<file path="src/rtl/pc_fetch_unit_if.sv">
// Fetch-side bundle of the PC unit: redirect sources, control and the fetch handshake.
// The master modport is the PC unit itself; the slave modport is the core/fetch side.
interface pc_fetch_unit_if #(
    parameter int unsigned XLEN  = 32,
    parameter int unsigned CNT_W = 32
);
    logic [1:0]       pc_src;
    logic [XLEN-1:0]  pc_target;
    logic [XLEN-1:0]  alu_result;
    logic             trap;
    logic [XLEN-1:0]  trap_vector;
    logic             instr_is16;
    logic             stall;
    logic             halt;
    logic             resume;
    logic             fetch_rdy;

    logic [XLEN-1:0]  pc;
    logic [XLEN-1:0]  pc_plus_len;
    logic             fetch_vld;
    logic             misalign_fault;
    logic [XLEN-1:0]  misalign_addr;
    logic [CNT_W-1:0] fetch_count;

    modport master (
        input  pc_src, pc_target, alu_result, trap, trap_vector, instr_is16,
               stall, halt, resume, fetch_rdy,
        output pc, pc_plus_len, fetch_vld, misalign_fault, misalign_addr, fetch_count
    );

    modport slave (
        output pc_src, pc_target, alu_result, trap, trap_vector, instr_is16,
               stall, halt, resume, fetch_rdy,
        input  pc, pc_plus_len, fetch_vld, misalign_fault, misalign_addr, fetch_count
    );
endinterface

</file>
<file path="src/rtl/pc_fetch_unit.sv">
// Program counter with prioritised next-PC select (trap > stall > redirect > sequential), halt/resume FSM, fetch counter.
// One-edge latency for all state; fetch_rdy low only holds sequential flow, redirects and traps still load.
module pc_fetch_unit #(
    parameter int unsigned     XLEN         = 32,
    parameter logic [XLEN-1:0] RESET_VECTOR = '0,
    parameter bit              COMPRESSED   = 1'b0,
    parameter int unsigned     CNT_W        = 32
) (
    input  logic            clk_i,
    input  logic            rst_ni,
    pc_fetch_unit_if.master bus
);
    typedef enum logic [1:0] {
        ST_BOOT   = 2'd0,
        ST_RUN    = 2'd1,
        ST_HALTED = 2'd2
    } state_e;

    state_e           state_q, state_d;
    logic [XLEN-1:0]  pc_q, pc_d;
    logic [XLEN-1:0]  misalign_addr_q, misalign_addr_d;
    logic             fetch_vld_q, fetch_vld_d;
    logic             fault_q, fault_d;
    logic [CNT_W-1:0] count_q, count_d;

    logic [XLEN-1:0]  step_len;
    logic [XLEN-1:0]  pc_plus_len;
    logic [XLEN-1:0]  trap_pc;
    logic [XLEN-1:0]  jalr_pc;
    logic [XLEN-1:0]  redirect_pc;
    logic             redirect;
    logic             misaligned;
    logic             accept;

    assign step_len    = (COMPRESSED && bus.instr_is16) ? XLEN'(2) : XLEN'(4);
    assign pc_plus_len = pc_q + step_len;
    assign trap_pc     = bus.trap_vector & ~XLEN'(3);
    assign jalr_pc     = bus.alu_result & ~XLEN'(1);
    assign redirect    = (bus.pc_src == 2'b01) || (bus.pc_src == 2'b10);
    assign redirect_pc = (bus.pc_src == 2'b01) ? bus.pc_target : jalr_pc;
    // Without compressed support only bit 1 can misalign; bit 0 is never set on a target.
    assign misaligned  = !COMPRESSED && redirect_pc[1];
    assign accept      = (state_q == ST_RUN) && fetch_vld_q && bus.fetch_rdy && !bus.stall;

    always_comb begin
        state_d         = state_q;
        pc_d            = pc_q;
        fault_d         = 1'b0;
        misalign_addr_d = misalign_addr_q;
        count_d         = accept ? count_q + CNT_W'(1) : count_q;

        unique case (state_q)
            ST_BOOT: begin
                state_d = ST_RUN;
            end
            ST_RUN: begin
                if (bus.trap) begin
                    pc_d = trap_pc;
                end else begin
                    if (!bus.stall) begin
                        if (redirect) begin
                            if (misaligned) begin
                                pc_d            = trap_pc;
                                fault_d         = 1'b1;
                                misalign_addr_d = redirect_pc;
                            end else begin
                                pc_d = redirect_pc;
                            end
                        end else if (bus.pc_src == 2'b00 && bus.fetch_rdy) begin
                            pc_d = pc_plus_len;
                        end
                    end
                    // The PC update of the halting edge still takes effect.
                    if (bus.halt) begin
                        state_d = ST_HALTED;
                    end
                end
            end
            ST_HALTED: begin
                if (bus.trap) begin
                    pc_d    = trap_pc;
                    state_d = ST_RUN;
                end else if (bus.resume) begin
                    state_d = ST_RUN;
                end
            end
            default: begin
                state_d = ST_BOOT;
            end
        endcase

        fetch_vld_d = (state_d == ST_RUN);
    end

    always_ff @(posedge clk_i or negedge rst_ni) begin
        if (!rst_ni) begin
            state_q         <= ST_BOOT;
            pc_q            <= RESET_VECTOR;
            fetch_vld_q     <= 1'b0;
            fault_q         <= 1'b0;
            misalign_addr_q <= '0;
            count_q         <= '0;
        end else begin
            state_q         <= state_d;
            pc_q            <= pc_d;
            fetch_vld_q     <= fetch_vld_d;
            fault_q         <= fault_d;
            misalign_addr_q <= misalign_addr_d;
            count_q         <= count_d;
        end
    end

    assign bus.pc             = pc_q;
    assign bus.pc_plus_len    = pc_plus_len;
    assign bus.fetch_vld      = fetch_vld_q;
    assign bus.misalign_fault = fault_q;
    assign bus.misalign_addr  = misalign_addr_q;
    assign bus.fetch_count    = count_q;
endmodule
</file>
<file path="src/flat_wrapper.sv">
// flat-port wrapper written by rule: the top's interface ports become plain ports
module pc_fetch_unit_flat 
#(
    parameter int unsigned     XLEN         = 32,
    parameter logic [XLEN-1:0] RESET_VECTOR = '0,
    parameter bit              COMPRESSED   = 1'b0,
    parameter int unsigned     CNT_W        = 32
)
  (clk_i, rst_ni, bus_pc_src, bus_pc_target, bus_alu_result, bus_trap, bus_trap_vector, bus_instr_is16, bus_stall, bus_halt, bus_resume, bus_fetch_rdy, bus_pc, bus_pc_plus_len, bus_fetch_vld, bus_misalign_fault, bus_misalign_addr, bus_fetch_count);
  pc_fetch_unit_if #(.XLEN(XLEN), .CNT_W(CNT_W)) bus_i ();
  input  logic clk_i;
  input  logic rst_ni;
  input wire logic [$bits(bus_i.pc_src)-1:0] bus_pc_src;
  input wire logic [$bits(bus_i.pc_target)-1:0] bus_pc_target;
  input wire logic [$bits(bus_i.alu_result)-1:0] bus_alu_result;
  input wire logic [$bits(bus_i.trap)-1:0] bus_trap;
  input wire logic [$bits(bus_i.trap_vector)-1:0] bus_trap_vector;
  input wire logic [$bits(bus_i.instr_is16)-1:0] bus_instr_is16;
  input wire logic [$bits(bus_i.stall)-1:0] bus_stall;
  input wire logic [$bits(bus_i.halt)-1:0] bus_halt;
  input wire logic [$bits(bus_i.resume)-1:0] bus_resume;
  input wire logic [$bits(bus_i.fetch_rdy)-1:0] bus_fetch_rdy;
  output wire logic [$bits(bus_i.pc)-1:0] bus_pc;
  output wire logic [$bits(bus_i.pc_plus_len)-1:0] bus_pc_plus_len;
  output wire logic [$bits(bus_i.fetch_vld)-1:0] bus_fetch_vld;
  output wire logic [$bits(bus_i.misalign_fault)-1:0] bus_misalign_fault;
  output wire logic [$bits(bus_i.misalign_addr)-1:0] bus_misalign_addr;
  output wire logic [$bits(bus_i.fetch_count)-1:0] bus_fetch_count;
  assign bus_i.pc_src = bus_pc_src;
  assign bus_i.pc_target = bus_pc_target;
  assign bus_i.alu_result = bus_alu_result;
  assign bus_i.trap = bus_trap;
  assign bus_i.trap_vector = bus_trap_vector;
  assign bus_i.instr_is16 = bus_instr_is16;
  assign bus_i.stall = bus_stall;
  assign bus_i.halt = bus_halt;
  assign bus_i.resume = bus_resume;
  assign bus_i.fetch_rdy = bus_fetch_rdy;
  assign bus_pc = bus_i.pc;
  assign bus_pc_plus_len = bus_i.pc_plus_len;
  assign bus_fetch_vld = bus_i.fetch_vld;
  assign bus_misalign_fault = bus_i.misalign_fault;
  assign bus_misalign_addr = bus_i.misalign_addr;
  assign bus_fetch_count = bus_i.fetch_count;
  pc_fetch_unit #(.XLEN(XLEN), .RESET_VECTOR(RESET_VECTOR), .COMPRESSED(COMPRESSED), .CNT_W(CNT_W)) u_core (.clk_i(clk_i), .rst_ni(rst_ni), .bus(bus_i));
endmodule
</file>
<file path="config.mk">
export PLATFORM = asap7
export DESIGN_NAME = pc_fetch_unit_flat
export DESIGN_NICKNAME = d
export VERILOG_FILES = /design/src/rtl/pc_fetch_unit_if.sv /design/src/rtl/pc_fetch_unit.sv /design/src/flat_wrapper.sv
export SDC_FILE = /design/constraint.sdc
export NUM_CORES = 1
export LEC_CHECK = 0
export BUFFER_PORTS_ARGS = -buffer_cell BUFx2_ASAP7_75t_R
export CAP_MARGIN = 20
export CORE_ASPECT_RATIO = 1.5
export CORE_MARGIN = 0.75
export CORE_UTILIZATION = 52
export CORNER = TC
export DETAILED_ROUTE_END_ITERATION = 7
export PLACE_DENSITY = 0.82
export REMOVE_ABC_BUFFERS = 1
export SYNTH_ARGS = -nofsm -noshare
export SYNTH_HDL_FRONTEND = slang
export SYNTH_SLANG_ARGS = --single-unit
</file>
<file path="constraint.sdc">
# times in ps, capacitances in fF
create_clock -name clk_i -period 420 [get_ports clk_i]
set_input_delay 0 -clock clk_i [delete_from_list [all_inputs] [get_ports clk_i]]
set_output_delay 0 -clock clk_i [all_outputs]
set_load 2 [all_outputs]
</file>
# == After elaboration in Yosys (flattened, before gate mapping) ==
# Cells that the tools add are included.
# Widths: inputs -> output; s select.
# classes
addsub,2
shifts,0
eq_ne,8
magnitude_cmp,0
n_reduce_logical,11
muxes,18
div,0
bitwise,2
mul,0
# op_table
op,count
$mux 32,7
$pmux 32 s2,1
$add 32x1->32 const B,1
$add 32x3->32 const B,1
$mux 2,4
$eq 2x1->1 const B,3
$pmux 2 s3,1
$mux 1,5
$reduce_and 5->1,1
$eq 2x2->1 const B,2
$logic_and 1x1->1,4
$logic_not 2->1,2
$ne 4x3->1 const B,1
$reduce_and 4->1,1
$ne 3x3->1 const B,1
$ne 2x2->1 const B,1
$not 1->1,2
$reduce_bool 2->1,1
$logic_not 1->1,1
$logic_or 1x1->1,1
# totals
output_inout_bits,130
word_cells,47
register_bits,100
latch_bits,0
n_memories,0
rom_bits,0
mem_bits_rw,0

# == Longest topological paths before layout ==
# Gate-level depths: netlist of the first run.
# depth
ltp_word,7
depth_mapped,8
depth_no_buf,5

# == Least setup slack after synthesis of the first run ==
# No wires, ideal clock.
# synth_timing
path_kind,reg2reg
start,"reg u_core.pc_q[2], in the netlist u_core.bus.pc[2]"
end,"reg u_core.pc_q[30], in the netlist u_core.bus.pc[30]"
t_required_ps,401.2
t_arrival_ps,309.2
stages_incl_launch_ff,9
period_less_slack_ps,328.0
setup_slack_ps,92.0
path_cell_list,DFFASRHQNx1 -> OR4x1 -> BUFx6f -> OR3x1 -> BUFx6f -> BUFx3 -> OR4x1 -> AOI21x1 -> OA22x2
# synth_between
elab_chain_len,6
# synth_rtl
element,line_no,rtl
from (decl),pc_fetch_unit.sv:20,"logic [XLEN-1:0] pc_q, pc_d;"
from (signal assigned),pc_fetch_unit.sv:105,pc_q <= pc_d;
$add 32x3->32,pc_fetch_unit.sv:36,assign pc_plus_len = pc_q + step_len;
$mux 32,pc_fetch_unit.sv:69,end else if (bus.pc_src == 2'b00 && bus.fetch_rdy) begin
$mux 32,pc_fetch_unit.sv:61,if (redirect) begin
$mux 32,pc_fetch_unit.sv:60,if (!bus.stall) begin
$mux 32,pc_fetch_unit.sv:57,if (bus.trap) begin
$pmux 32 s2,pc_fetch_unit.sv:52,unique case (state_q)
# No other way between the ends. The select of a mux whose other input is x is not followed.
# A chain may end at the register's enable or synchronous reset.

# == Worst setup path in the final report of the first run ==
# layout_timing
start,"reg u_core.pc_q[2], in the netlist u_core.bus.pc[2]"
end,out bus_pc_plus_len[19]
# layout_between
elab_chain_len,1
# layout_rtl
element,line_no,rtl
$add 32x3->32,pc_fetch_unit.sv:36,
to (decl),flat_wrapper.sv:24,output wire logic [$bits(bus_i.pc_plus_len)-1:0] bus_pc_plus_len;
# No other way between the ends.

==> key figures, run 1 <==
Timing
  • Fmax: 2490 MHz
  • Count of final hold-check violations: 0
  • Clk_skew: 6.22 ps
  • Final period util: 95.6%
  • Final Critical Period: 401 ps
  • Slew margin rel.: 44.5%
  • RSZ-0062 raised after global routing: no
  • Slew Limit Fails: 0
  • Setup violations, final: 0
  • Setup Total Neg Slack: 0 ps
  • Slew @ Worst Pin: 178 ps

Hold path
  • Hold Path End: u_core.bus.misalign_addr[23]
  • Hold WC Path Type: in2reg
  • HP Start: bus_pc_target[23]
  • WHS Path Cells: 5

Clock tree
  • TritonCTS clock tree: done
  • CTS H-tree lvls: 3
  • Clk Latency, worst-skew pair: 69 ps
  • Root Driver: BUFx4
  • Clock Sinks: 98
  • CTS Buffer Depth: 2
  • Clk slew on worst S/H paths: 33 ps
  • CTS Buf Count: 9

Floorplanning
  • Height of the die: 17.9 um
  • Initial Util: 52.6%
  • Top Ports: 236
  • Die Width: 12.4 um
  • Site row count: 60
  • Die area: 222 um2
  • Core ar.: 177 um2

Detailed routing
  • Routed WL: 2560 um
  • Starting DRT DRC Count: 159
  • Total vias in the final route: 8481
  • Drt first pass iters: 4
  • Vias per inst: 6.64
  • Avg WL per Cell: 2.00 um
  • Final ANT Viol Nets: 0
  • Residual DRC: 0

Power and ir drop
  • Total power: 0.00113 W
  • Peak supply drop: 4.82 mV
  • Pwr Density: 8670 nW/um2
  • Leakage: 92.4 nW

Layout
  • Final net count: 1258
  • Syn-to-layout area delta: 39.8%
  • Finished layout cell area: 130 um2
  • Final core utilization: 73.5%
  • N_diodes: 0
  • Share of cells above drive strength 1: 53.7%
  • Fill cells: 865

Logic synthesis
  • Yosys cell types: 36
  • Seq/Total Area, Yosys: 40.0%
  • Gate Count Post-Synth: 676
  • Avg Synthesized Cell Area: 0.137 um2
  • Yosys warns: 1
  • Ys async rst share: 100%
  • Ys flop type: DFFASRHQNx1
  • Flops & latches, synth: 98
  • Post-Syn Area: 92.9 um2

GRT
  • GRT overflow: 0
  • First-pass GRT wire length: 3950 um
  • Largest net degree at the start of global routing: 69
  • Vias in the first global route: 8380
  • GRT Util Overall: 13.9%

Status
  • Outcome: complete, no violations

Worst setup path
  • Worst reg2reg endpoint: u_core.bus.fetch_count[25]
  • CP Data Required Time: 420 ps
  • Kind of start point of the critical path: flop
  • FF-to-FF path depth: 5
  • Worst R2R Start: u_core.state_q[1]
  • R2R Setup Slk: 57 ps
  • Crit path max fanout: 11
  • Crit Path Class: reg2out
  • Crit path arrival time: 401 ps
  • Crit path capture type: primary output

Placed design
  • Routability Congestion: 0.589
  • DP Area: 115 um2
  • DP HPWL: 1770 um
  • I/O Buffers: 229

Flow run
  • Max_cap viols: 0
-- repair_timing --
item / CTS / global route
hold buffers: 160 / 6
setup buffers: 0 / 2
endpoints found under the hold margin: 135 / 6
setup endpoints to repair: 0 / 1
-- synthesized netlist by cell type, types with 4 or more instances --
master	number	area, um2
AND2x2	30	2.62
AND3x1	32	2.80
AO21x1	53	4.64
AOI21x1	15	1.75
BUFx2	37	2.70
BUFx3	4	0.350
DFFASRHQNx1	98	37.1
INVx1	113	4.94
NAND2x1	9	0.787
NOR2x1	9	0.787
NOR3x1	4	0.642
OA21x2	36	3.67
OA221x2	9	2.10
OA222x2	16	2.80
OA22x2	14	2.04
OAI21x1	11	1.28
OR2x2	38	3.32
OR3x1	31	2.71
OR4x1	38	3.88
OR5x1	11	1.28
XNOR2x2	44	7.06
-- where the power goes --
| part | switching (W) | total, W | internal (W) | leakage [nW] |
|---|---|---|---|---|
| clock | 0.000103 | 0.000168 | 0.0000647 | 2.30 |
| combinational | 0.000264 | 0.000548 | 0.000284 | 72.7 |
| sequential | 0.0000676 | 0.000410 | 0.000343 | 17.4 |
| total | 0.000435 | 0.00113 | 0.000691 | 92.4 |
-- worst max-delay path, cell delays in order, from the launching register on --
cell	delay, ps
DFFASRHQNx1	84
OR4x1	52
OR3x1	55
BUFx3	44
NOR2x1	30
XNOR2x2	41
BUFx2	22
-- state kept, by name, indices dropped and copies added (netlist names) --
register,cells
u_core.bus.pc,31
u_core.state_q,1
u_core.bus.fetch_count,32
u_core.bus.misalign_fault,1
u_core.bus.misalign_addr,32
u_core.bus.fetch_vld,1
-- final cells by class --
type	count	area [um2]	share of cell area [%]
Sequential cell	98	37.1	28.6
Clock inverter	5	0.744	0.573
Multi-Input combinational cell	420	47.4	36.5
Tap cell	120	3.50	2.69
Timing Repair Buffer	410	30.5	23.5
Clock buffer	11	1.30	0.999
Inverter	113	4.94	3.81
Tie cell	100	4.37	3.37
-- layout by cell type, fill, tap and decap left out, types with 15 or more instances in the layout --
| cell type | n |
|---|---|
| OA222x2 | 16 |
| AOI21x1 | 15 |
| BUFx2 | 393 |
| AO21x1 | 53 |
| INVx1 | 113 |
| OR2x2 | 38 |
| DFFASRHQNx1 | 98 |
| OR3x1 | 31 |
| TIEHIx1 | 98 |
| XNOR2x2 | 44 |
| AND3x1 | 32 |
| OA21x2 | 36 |
| OR4x1 | 38 |
| AND2x2 | 30 |
-- routing by layer --
metal / routed length (um) / track usage, % / vias up
M5: 148 / 5.85 / 0
M3: 1360 / 30.9 / 679
M2: 718 / 26.3 / 4475
M6: 0 / 0 / 0
M1: - / - / 3171
M7: 0 / 0 / -
M4: 327 / 4.23 / 156
-- metrics by stage --
step | hold slack [ps] | worst slack (ps) | cells
floorplan | -21.2 | -41.2 | 731
global placement | 25.3 | 68.0 | 1093
detailed placement | 26.4 | 65.2 | 1093
CTS | 0.158 | 13.3 | 1269
global route | 0.633 | 5.24 | 1277
finish | 2.91 | 18.6 | 1277
-- how the worst max path moves through the flow --
stage / from / end / slack (ps) / cells after the start
after floorplan: u_core.bus.fetch_vld / u_core.bus.pc[27] / -41 / 5
after global placement: u_core.state_q[1] / u_core.bus.fetch_count[25] / 68 / 5
after detailed placement: u_core.state_q[1] / u_core.bus.fetch_count[25] / 65 / 5
after CTS: u_core.bus.pc[6] / bus_pc_plus_len[19] / 13 / 6
after global routing: u_core.bus.pc[2] / bus_pc_plus_len[19] / 5 / 6
final: u_core.bus.pc[2] / bus_pc_plus_len[19] / 19 / 6
-- kinds of logic after synthesis --
group	count (synthesis)	share of synthesized area [%]
DFF	98	40.0
AOI/OAI and AO/OA	169	22.3
other	2	0.0941
buffers and inverters	156	8.91
and+or+nand+nor	204	20.6
xor gates and xnor gates	47	8.13
Note: power is estimated with default switching activity, not from simulation.
==> run 2: changes to the inputs <==
- CORE_UTILIZATION: 52 -> 53
- PLACE_DENSITY: 0.82 -> 0.83
==> run 2 against run 1 <==
Via count decreased by 0.42%. Flip-flop and latch count unchanged. Sequential share of layout area rose by 0.66 points. Maximum frequency shrank 0.82%. Critical path depth stayed put. Routed wire length fell by 2.2%. Die area fell by 1.7%. Largest cell class unchanged. Largest power group unchanged.
==> key figures, run 2 (synthesis results as in run 1) <==
Status
  • Outcome: complete, no violations (unchanged)

Placed design
  • Post-Place Cells: 1092 (was 1093)
  • Pre-CTS WS: 66.6 ps (was 65.2 ps)
  • DP HPWL: 1770 um (about the same)
  • Routability Congestion: 0.587 (was 0.589)
  • I/O Buffers: 229 (unchanged)
  • DP Area: 115 um2 (about the same)

Worst setup path
  • Crit Path Class: reg2out (unchanged)
  • Crit path cell chain: OR4x1, OR3x1, BUFx3, NOR2x1, XNOR2x2, BUFx2 (unchanged)
  • CP bufs+invs: 2 (unchanged)
  • Crit path capture type: primary output (unchanged)
  • Crit-path leading delay family: simple AND/OR/NAND/NOR gates (unchanged)
  • Worst-path cell with the longest stage delay: DFFASRHQNx1 (unchanged)
  • Kind of start point of the critical path: flop (unchanged)
  • CP Data Required Time: 420 ps (about the same)
  • Largest stage delay on the critical path: 81 ps (was 84 ps)
  • Crit path arrival time: 405 ps (was 401 ps)
  • Crit path max fanout: 11 (unchanged)

Detailed routing
  • Total vias in the final route: 8445 (was 8481)
  • Avg WL per Cell: 2.01 um (was 2.00 um)
  • Final ANT Viol Nets: 0 (unchanged)
  • Starting DRT DRC Count: 164 (was 159)
  • Routed WL: 2500 um (was 2560 um)
  • Vias per inst: 6.80 (was 6.64)
  • Residual DRC: 0 (unchanged)
  • Drt first pass iters: 4 (unchanged)

Floorplanning
  • Die area: 218 um2 (was 222 um2)
  • Height of the die: 17.7 um (was 17.9 um)
  • Site row count: 59 (was 60)
  • Top Ports: 236 (unchanged)
  • Die Width: 12.3 um (was 12.4 um)
  • Core ar.: 172 um2 (was 177 um2)
  • Initial Util: 54.0% (was 52.6%)

Layout
  • Syn-to-layout area delta: 36.6% (was 39.8%)
  • Final net count: 1226 (was 1258)
  • Register Area: 37.1 um2 (unchanged)
  • Fill cells: 839 (was 865)
  • Finished layout cell area: 127 um2 (was 130 um2)
  • Final non-filler cell total: 1242 (was 1277)
  • Area of the multi-input gates: 47.4 um2 (unchanged)
  • Share of cells above drive strength 1: 52.3% (was 53.7%)
  • Most frequent cells in the layout: BUFx2 (363), INVx1 (113), DFFASRHQNx1 (98), TIEHIx1 (98), AO21x1 (53) (was BUFx2 (393), INVx1 (113), DFFASRHQNx1 (98), TIEHIx1 (98), AO21x1 (53))
  • Most common cell after layout, fill and taps aside: BUFx2 (unchanged)
  • N_diodes: 0 (unchanged)

Timing
  • RSZ-0062 raised after global routing: no (unchanged)
  • Slew @ Worst Pin: 127 ps (was 178 ps)
  • Worst setup margin: 15.2 ps (was 18.6 ps)
  • Slew margin rel.: 60.4% (was 44.5%)
  • Setup violations, final: 0 (unchanged)
  • Fmax: 2470 MHz (was 2490 MHz)
  • Count of final hold-check violations: 0 (unchanged)
  • Slew Limit Fails: 0 (unchanged)
  • Clk_skew: 5.42 ps (was 6.22 ps)
  • Setup Total Neg Slack: 0 ps (unchanged)
  • Final Critical Period: 405 ps (was 401 ps)
  • Final period util: 96.4% (was 95.6%)

Power and ir drop
  • Leakage: 89.6 nW (was 92.4 nW)
  • Total power: 0.00110 W (was 0.00113 W)
  • Peak supply drop: 4.70 mV (was 4.82 mV)
  • Pwr Density: 8630 nW/um2 (was 8670 nW/um2)

Clock tree
  • Clk slew on worst S/H paths: 30 ps (was 33 ps)
  • Post-CTS setup buffers: 0 (unchanged)
  • TritonCTS clock tree: done (unchanged)
  • CTS Buffer Depth: 2 (unchanged)
  • CTS H-tree lvls: 3 (unchanged)
  • CTS Buf Count: 9 (unchanged)
  • Clock Sinks: 98 (unchanged)
  • Clk Latency, worst-skew pair: 67 ps (was 69 ps)
  • Root Driver: BUFx4 (unchanged)

Flow run
  • Max_cap viols: 0 (unchanged)

Hold path
  • Hold WC Path Type: in2reg (unchanged)

GRT
  • Most Crowded Layer GR: M3 (unchanged)
  • M4 Use GR: 4.42% (was 4.23%)
  • Largest net degree at the start of global routing: 55 (was 69)
  • GRT Util Overall: 13.7% (was 13.9%)
  • M3 Usage GRT: 30.1% (was 30.9%)
  • Vias in the first global route: 8168 (was 8380)
  • GRT overflow: 0 (unchanged)
  • First-pass GRT wire length: 3920 um (was 3950 um)
  • M2 GRT Util: 28.1% (was 26.3%)
[run 2: changes by cell type in the layout (fill, tap and decap cells not counted)]
cell / before / now
BUFx3: 12 / 11
BUFx2: 393 / 363
INVx3: 0 / 3
CKINVDCx5p33: 1 / 0
INVx4: 1 / 0
BUFx8: 2 / 1
INVx6: 2 / 0
[run 2: metal layers]
metal  up-vias  routed length (um)  share of wire (%)
M1        3107                   -                  -
M2        4476                 741                 30
M3         736                1310                 52
M4         126                 350                 14
M5           0                 101                4.0
M6           0                   0                  0
M7           -                   0                  0
[run 2: area by class of cell]
class	instances	share of cell area, %
well taps	118	2.71
flip-flops and latches	98	29.3
multi-input cells	420	37.3
clock buffers	11	0.942
inverters	113	3.89
tie cells	100	3.45
repair buffers	378	22.1
clock inverters	4	0.253
[run 2: per-stage QoR]
step | utilization (%) | hold WS (ps)
floorplan | - | -21.2
global placement | 67.1 | 24.9
detailed placement | 67.1 | 25.9
CTS | 73.6 | 0.223
global route | 73.8 | 0.181
finish | 73.8 | 0.582
[run 2: worst paths after layout]
check	startpoint	end	slack (ps)	cells past startpoint
min in group asynchronous	rst_ni	u_core.bus.pc[9]	13	6
max	u_core.bus.pc[6]	bus_pc_plus_len[19]	15	6
max reg2reg	u_core.state_q[1]	u_core.bus.fetch_count[25]	59	5
max in group asynchronous	rst_ni	u_core.bus.misalign_addr[11]	349	7
min	bus_pc_target[9]	u_core.bus.misalign_addr[9]	0.6	5
min reg2reg	u_core.bus.misalign_addr[1]	u_core.bus.misalign_addr[1]	55	1
[run 2: power breakdown]
part / internal, W / total, W / switching, W
registers: 0.000343 / 0.000411 / 0.0000678
logic: 0.000276 / 0.000537 / 0.000261
clock network: 0.0000556 / 0.000148 / 0.0000925
[run 2: worst reg2reg max path, stage by stage (launching register included)]
cell         delay [ps]
DFFASRHQNx1          75
INVx1                38
OR4x1                54
OR4x1                82
OR5x1                65
XNOR2x2              32
[run 2: what timing repair did]
action | CTS | global route
endpoints found under the hold margin | 126 | 5
hold buffers | 130 | 5
setup endpoints to repair | 0 | 0
==> run 3: changes to the inputs <==
- CORE_ASPECT_RATIO: 1.5 -> 1.2
==> run 3 against run 2 <==
Critical path depth stayed put. Clock skew down 0.41 ps. Via count rose by 0.18%. Flip-flop and latch count is the same. Maximum frequency grew 2.2%. Sequential power about the same. Combinational power is 0.9% higher. Highest routed layer unchanged. Design area up 0.76%. Sequential share of layout area is 0.22 points lower.
==> key figures, run 3 (synthesis results as in run 1) <==
Layout
  • Final non-filler cell total: 1246 (was 1242)
  • Syn-to-layout area delta: 37.6% (was 36.6%)
  • N_diodes: 0 (unchanged)
  • Share of cells above drive strength 1: 53.1% (was 52.3%)
  • Most frequent cells in the layout: BUFx2 (378), INVx1 (113), DFFASRHQNx1 (98), TIEHIx1 (98), AO21x1 (53) (was BUFx2 (363), INVx1 (113), DFFASRHQNx1 (98), TIEHIx1 (98), AO21x1 (53))
  • Most common cell after layout, fill and taps aside: BUFx2 (unchanged)
  • Final net count: 1241 (was 1226)
  • Finished layout cell area: 128 um2 (was 127 um2)
  • Fill cells: 842 (was 839)

Detailed routing
  • Vias per inst: 6.79 (was 6.80)
  • Routed wl M3: 1280 um (was 1310 um)
  • Residual DRC: 0 (unchanged)
  • Avg WL per Cell: 2.01 um (about the same)
  • Wl on M2: 772 um (was 741 um)
  • Total vias in the final route: 8460 (was 8445)
  • Drt first pass iters: 4 (unchanged)
  • Routed length on M4: 364 um (was 350 um)
  • Final ANT Viol Nets: 0 (unchanged)
  • Routed WL: 2510 um (was 2500 um)
  • Starting DRT DRC Count: 225 (was 164)

GRT
  • Largest net degree at the start of global routing: 60 (was 55)
  • Most Crowded Layer GR: M3 (unchanged)
  • M4 Use GR: 4.04% (was 4.42%)
  • Vias in the first global route: 8138 (was 8168)
  • First-pass GRT wire length: 3900 um (was 3920 um)
  • GRT overflow: 0 (unchanged)
  • GRT Util Overall: 13.9% (was 13.7%)
  • M2 GRT Util: 29.7% (was 28.1%)
  • M3 Usage GRT: 29.9% (was 30.1%)

Worst setup path
  • Worst-path cell with the longest stage delay: DFFASRHQNx1 (unchanged)
  • Crit path capture type: primary output (unchanged)
  • Crit path cell chain: OR4x1, OR3x2, BUFx3, NOR2x1, XNOR2x2, BUFx2 (was OR4x1, OR3x1, BUFx3, NOR2x1, XNOR2x2, BUFx2)
  • Largest stage delay on the critical path: 79 ps (was 81 ps)
  • Crit path max fanout: 11 (unchanged)
  • Kind of start point of the critical path: flop (unchanged)
  • CP Data Required Time: 420 ps (about the same)
  • Crit Path Class: reg2out (unchanged)
  • Crit path arrival time: 396 ps (was 405 ps)
  • FF-to-FF path depth: 7 (was 5)

Hold path
  • WHS Path Cells: 5 (unchanged)
  • Hold WC Path Type: in2reg (unchanged)

Placed design
  • DP Area: 115 um2 (about the same)
  • Post-Place Cells: 1080 (was 1092)
  • I/O Buffers: 229 (unchanged)
  • Routability Congestion: 0.566 (was 0.587)
  • Pre-CTS WS: 69.1 ps (was 66.6 ps)
  • DP HPWL: 1730 um (was 1770 um)

Power and ir drop
  • Total power: 0.00111 W (was 0.00110 W)
  • Leakage: 91.0 nW (was 89.6 nW)
  • Peak supply drop: 2.70 mV (was 4.70 mV)
  • Pwr Density: 8710 nW/um2 (was 8630 nW/um2)

Floorplanning
  • Site row count: 53 (was 59)
  • Die area: 217 um2 (was 218 um2)
  • Core ar.: 172 um2 (about the same)
  • Top Ports: 236 (unchanged)
  • Initial Util: 53.9% (was 54.0%)
  • Die Width: 13.6 um (was 12.3 um)
  • Height of the die: 16.0 um (was 17.7 um)

Clock tree
  • Clk slew on worst S/H paths: 30 ps (about the same)
  • Clock Sinks: 98 (unchanged)
  • CTS Buffer Depth: 2 (unchanged)
  • TritonCTS clock tree: done (unchanged)
  • Post-CTS setup buffers: 0 (unchanged)
  • CTS H-tree lvls: 3 (unchanged)
  • CTS Buf Count: 9 (unchanged)
  • Root Driver: BUFx4 (unchanged)
  • Clk Latency, worst-skew pair: 67 ps (about the same)

Timing
  • Final period util: 94.3% (was 96.4%)
  • RSZ-0062 raised after global routing: no (unchanged)
  • Slew Limit Fails: 0 (unchanged)
  • Clk_skew: 5.01 ps (was 5.42 ps)
  • Fmax: 2520 MHz (was 2470 MHz)
  • Worst setup margin: 23.8 ps (was 15.2 ps)
  • Slew @ Worst Pin: 156 ps (was 127 ps)
  • Count of final hold-check violations: 0 (unchanged)
  • Slew margin rel.: 51.4% (was 60.4%)
  • Setup violations, final: 0 (unchanged)
  • Final Critical Period: 396 ps (was 405 ps)

Status
  • Outcome: complete, no violations (unchanged)

Flow run
  • Max_cap viols: 0 (unchanged)
[run 3: final timing paths]
path	start	endpoint	slack, ps
max	u_core.bus.pc[7]	bus_pc_plus_len[19]	24
min	bus_pc_target[8]	u_core.bus.misalign_addr[8]	3
max reg2reg	u_core.state_q[1]	u_core.bus.misalign_addr[27]	60
min reg2reg	u_core.bus.misalign_addr[1]	u_core.bus.misalign_addr[1]	56
max in group asynchronous	rst_ni	u_core.bus.pc[18]	352
min in group asynchronous	rst_ni	u_core.bus.pc[11]	7
[run 3: through the flow]
stage               utilization, %  hold slack (ps)  TNS (ps)
finish                        74.2             2.69         0
global route                  74.2           0.0599         0
CTS                           74.0            0.181         0
detailed placement            66.8             25.4         0
global placement              66.8             25.0         0
floorplan                        -            -21.2      -713
[run 3: routing by layer]
layer | part of all wire, % | vias to the layer above
M5 | 3.8 | 0
M4 | 15 | 120
M7 | 0 | -
M1 | - | 3137
M3 | 51 | 721
M6 | 0 | 0
M2 | 31 | 4482
[run 3: critical path, delay by kind of cell (launching register included)]
family | cells | cell delay (ps)
xor+xnor | 1 | 41
buf+inv | 2 | 62
flops | 1 | 79
simple gates | 3 | 145
[run 3: layout make-up]
type	instances	area [um2]	share of cell area, %
timing repair buffer	393	29.1	22.8
tap	106	3.09	2.42
sequential	98	37.1	29.0
multi-input combinational	420	47.4	37.1
clock buffer	13	1.52	1.19
tie	100	4.37	3.42
inverter	113	4.94	3.86
clock inverter	3	0.262	0.205
[run 3: what timing repair did]
action / in CTS / in global routing
hold buffers: 144 / 6
endpoints found under the hold margin: 125 / 6
setup endpoints to repair: 0 / 1
[run 3: power breakdown]
part	switching, W	internal, W
logic	0.000263	0.000278
registers	0.0000672	0.000343
clock network	0.0000942	0.0000683
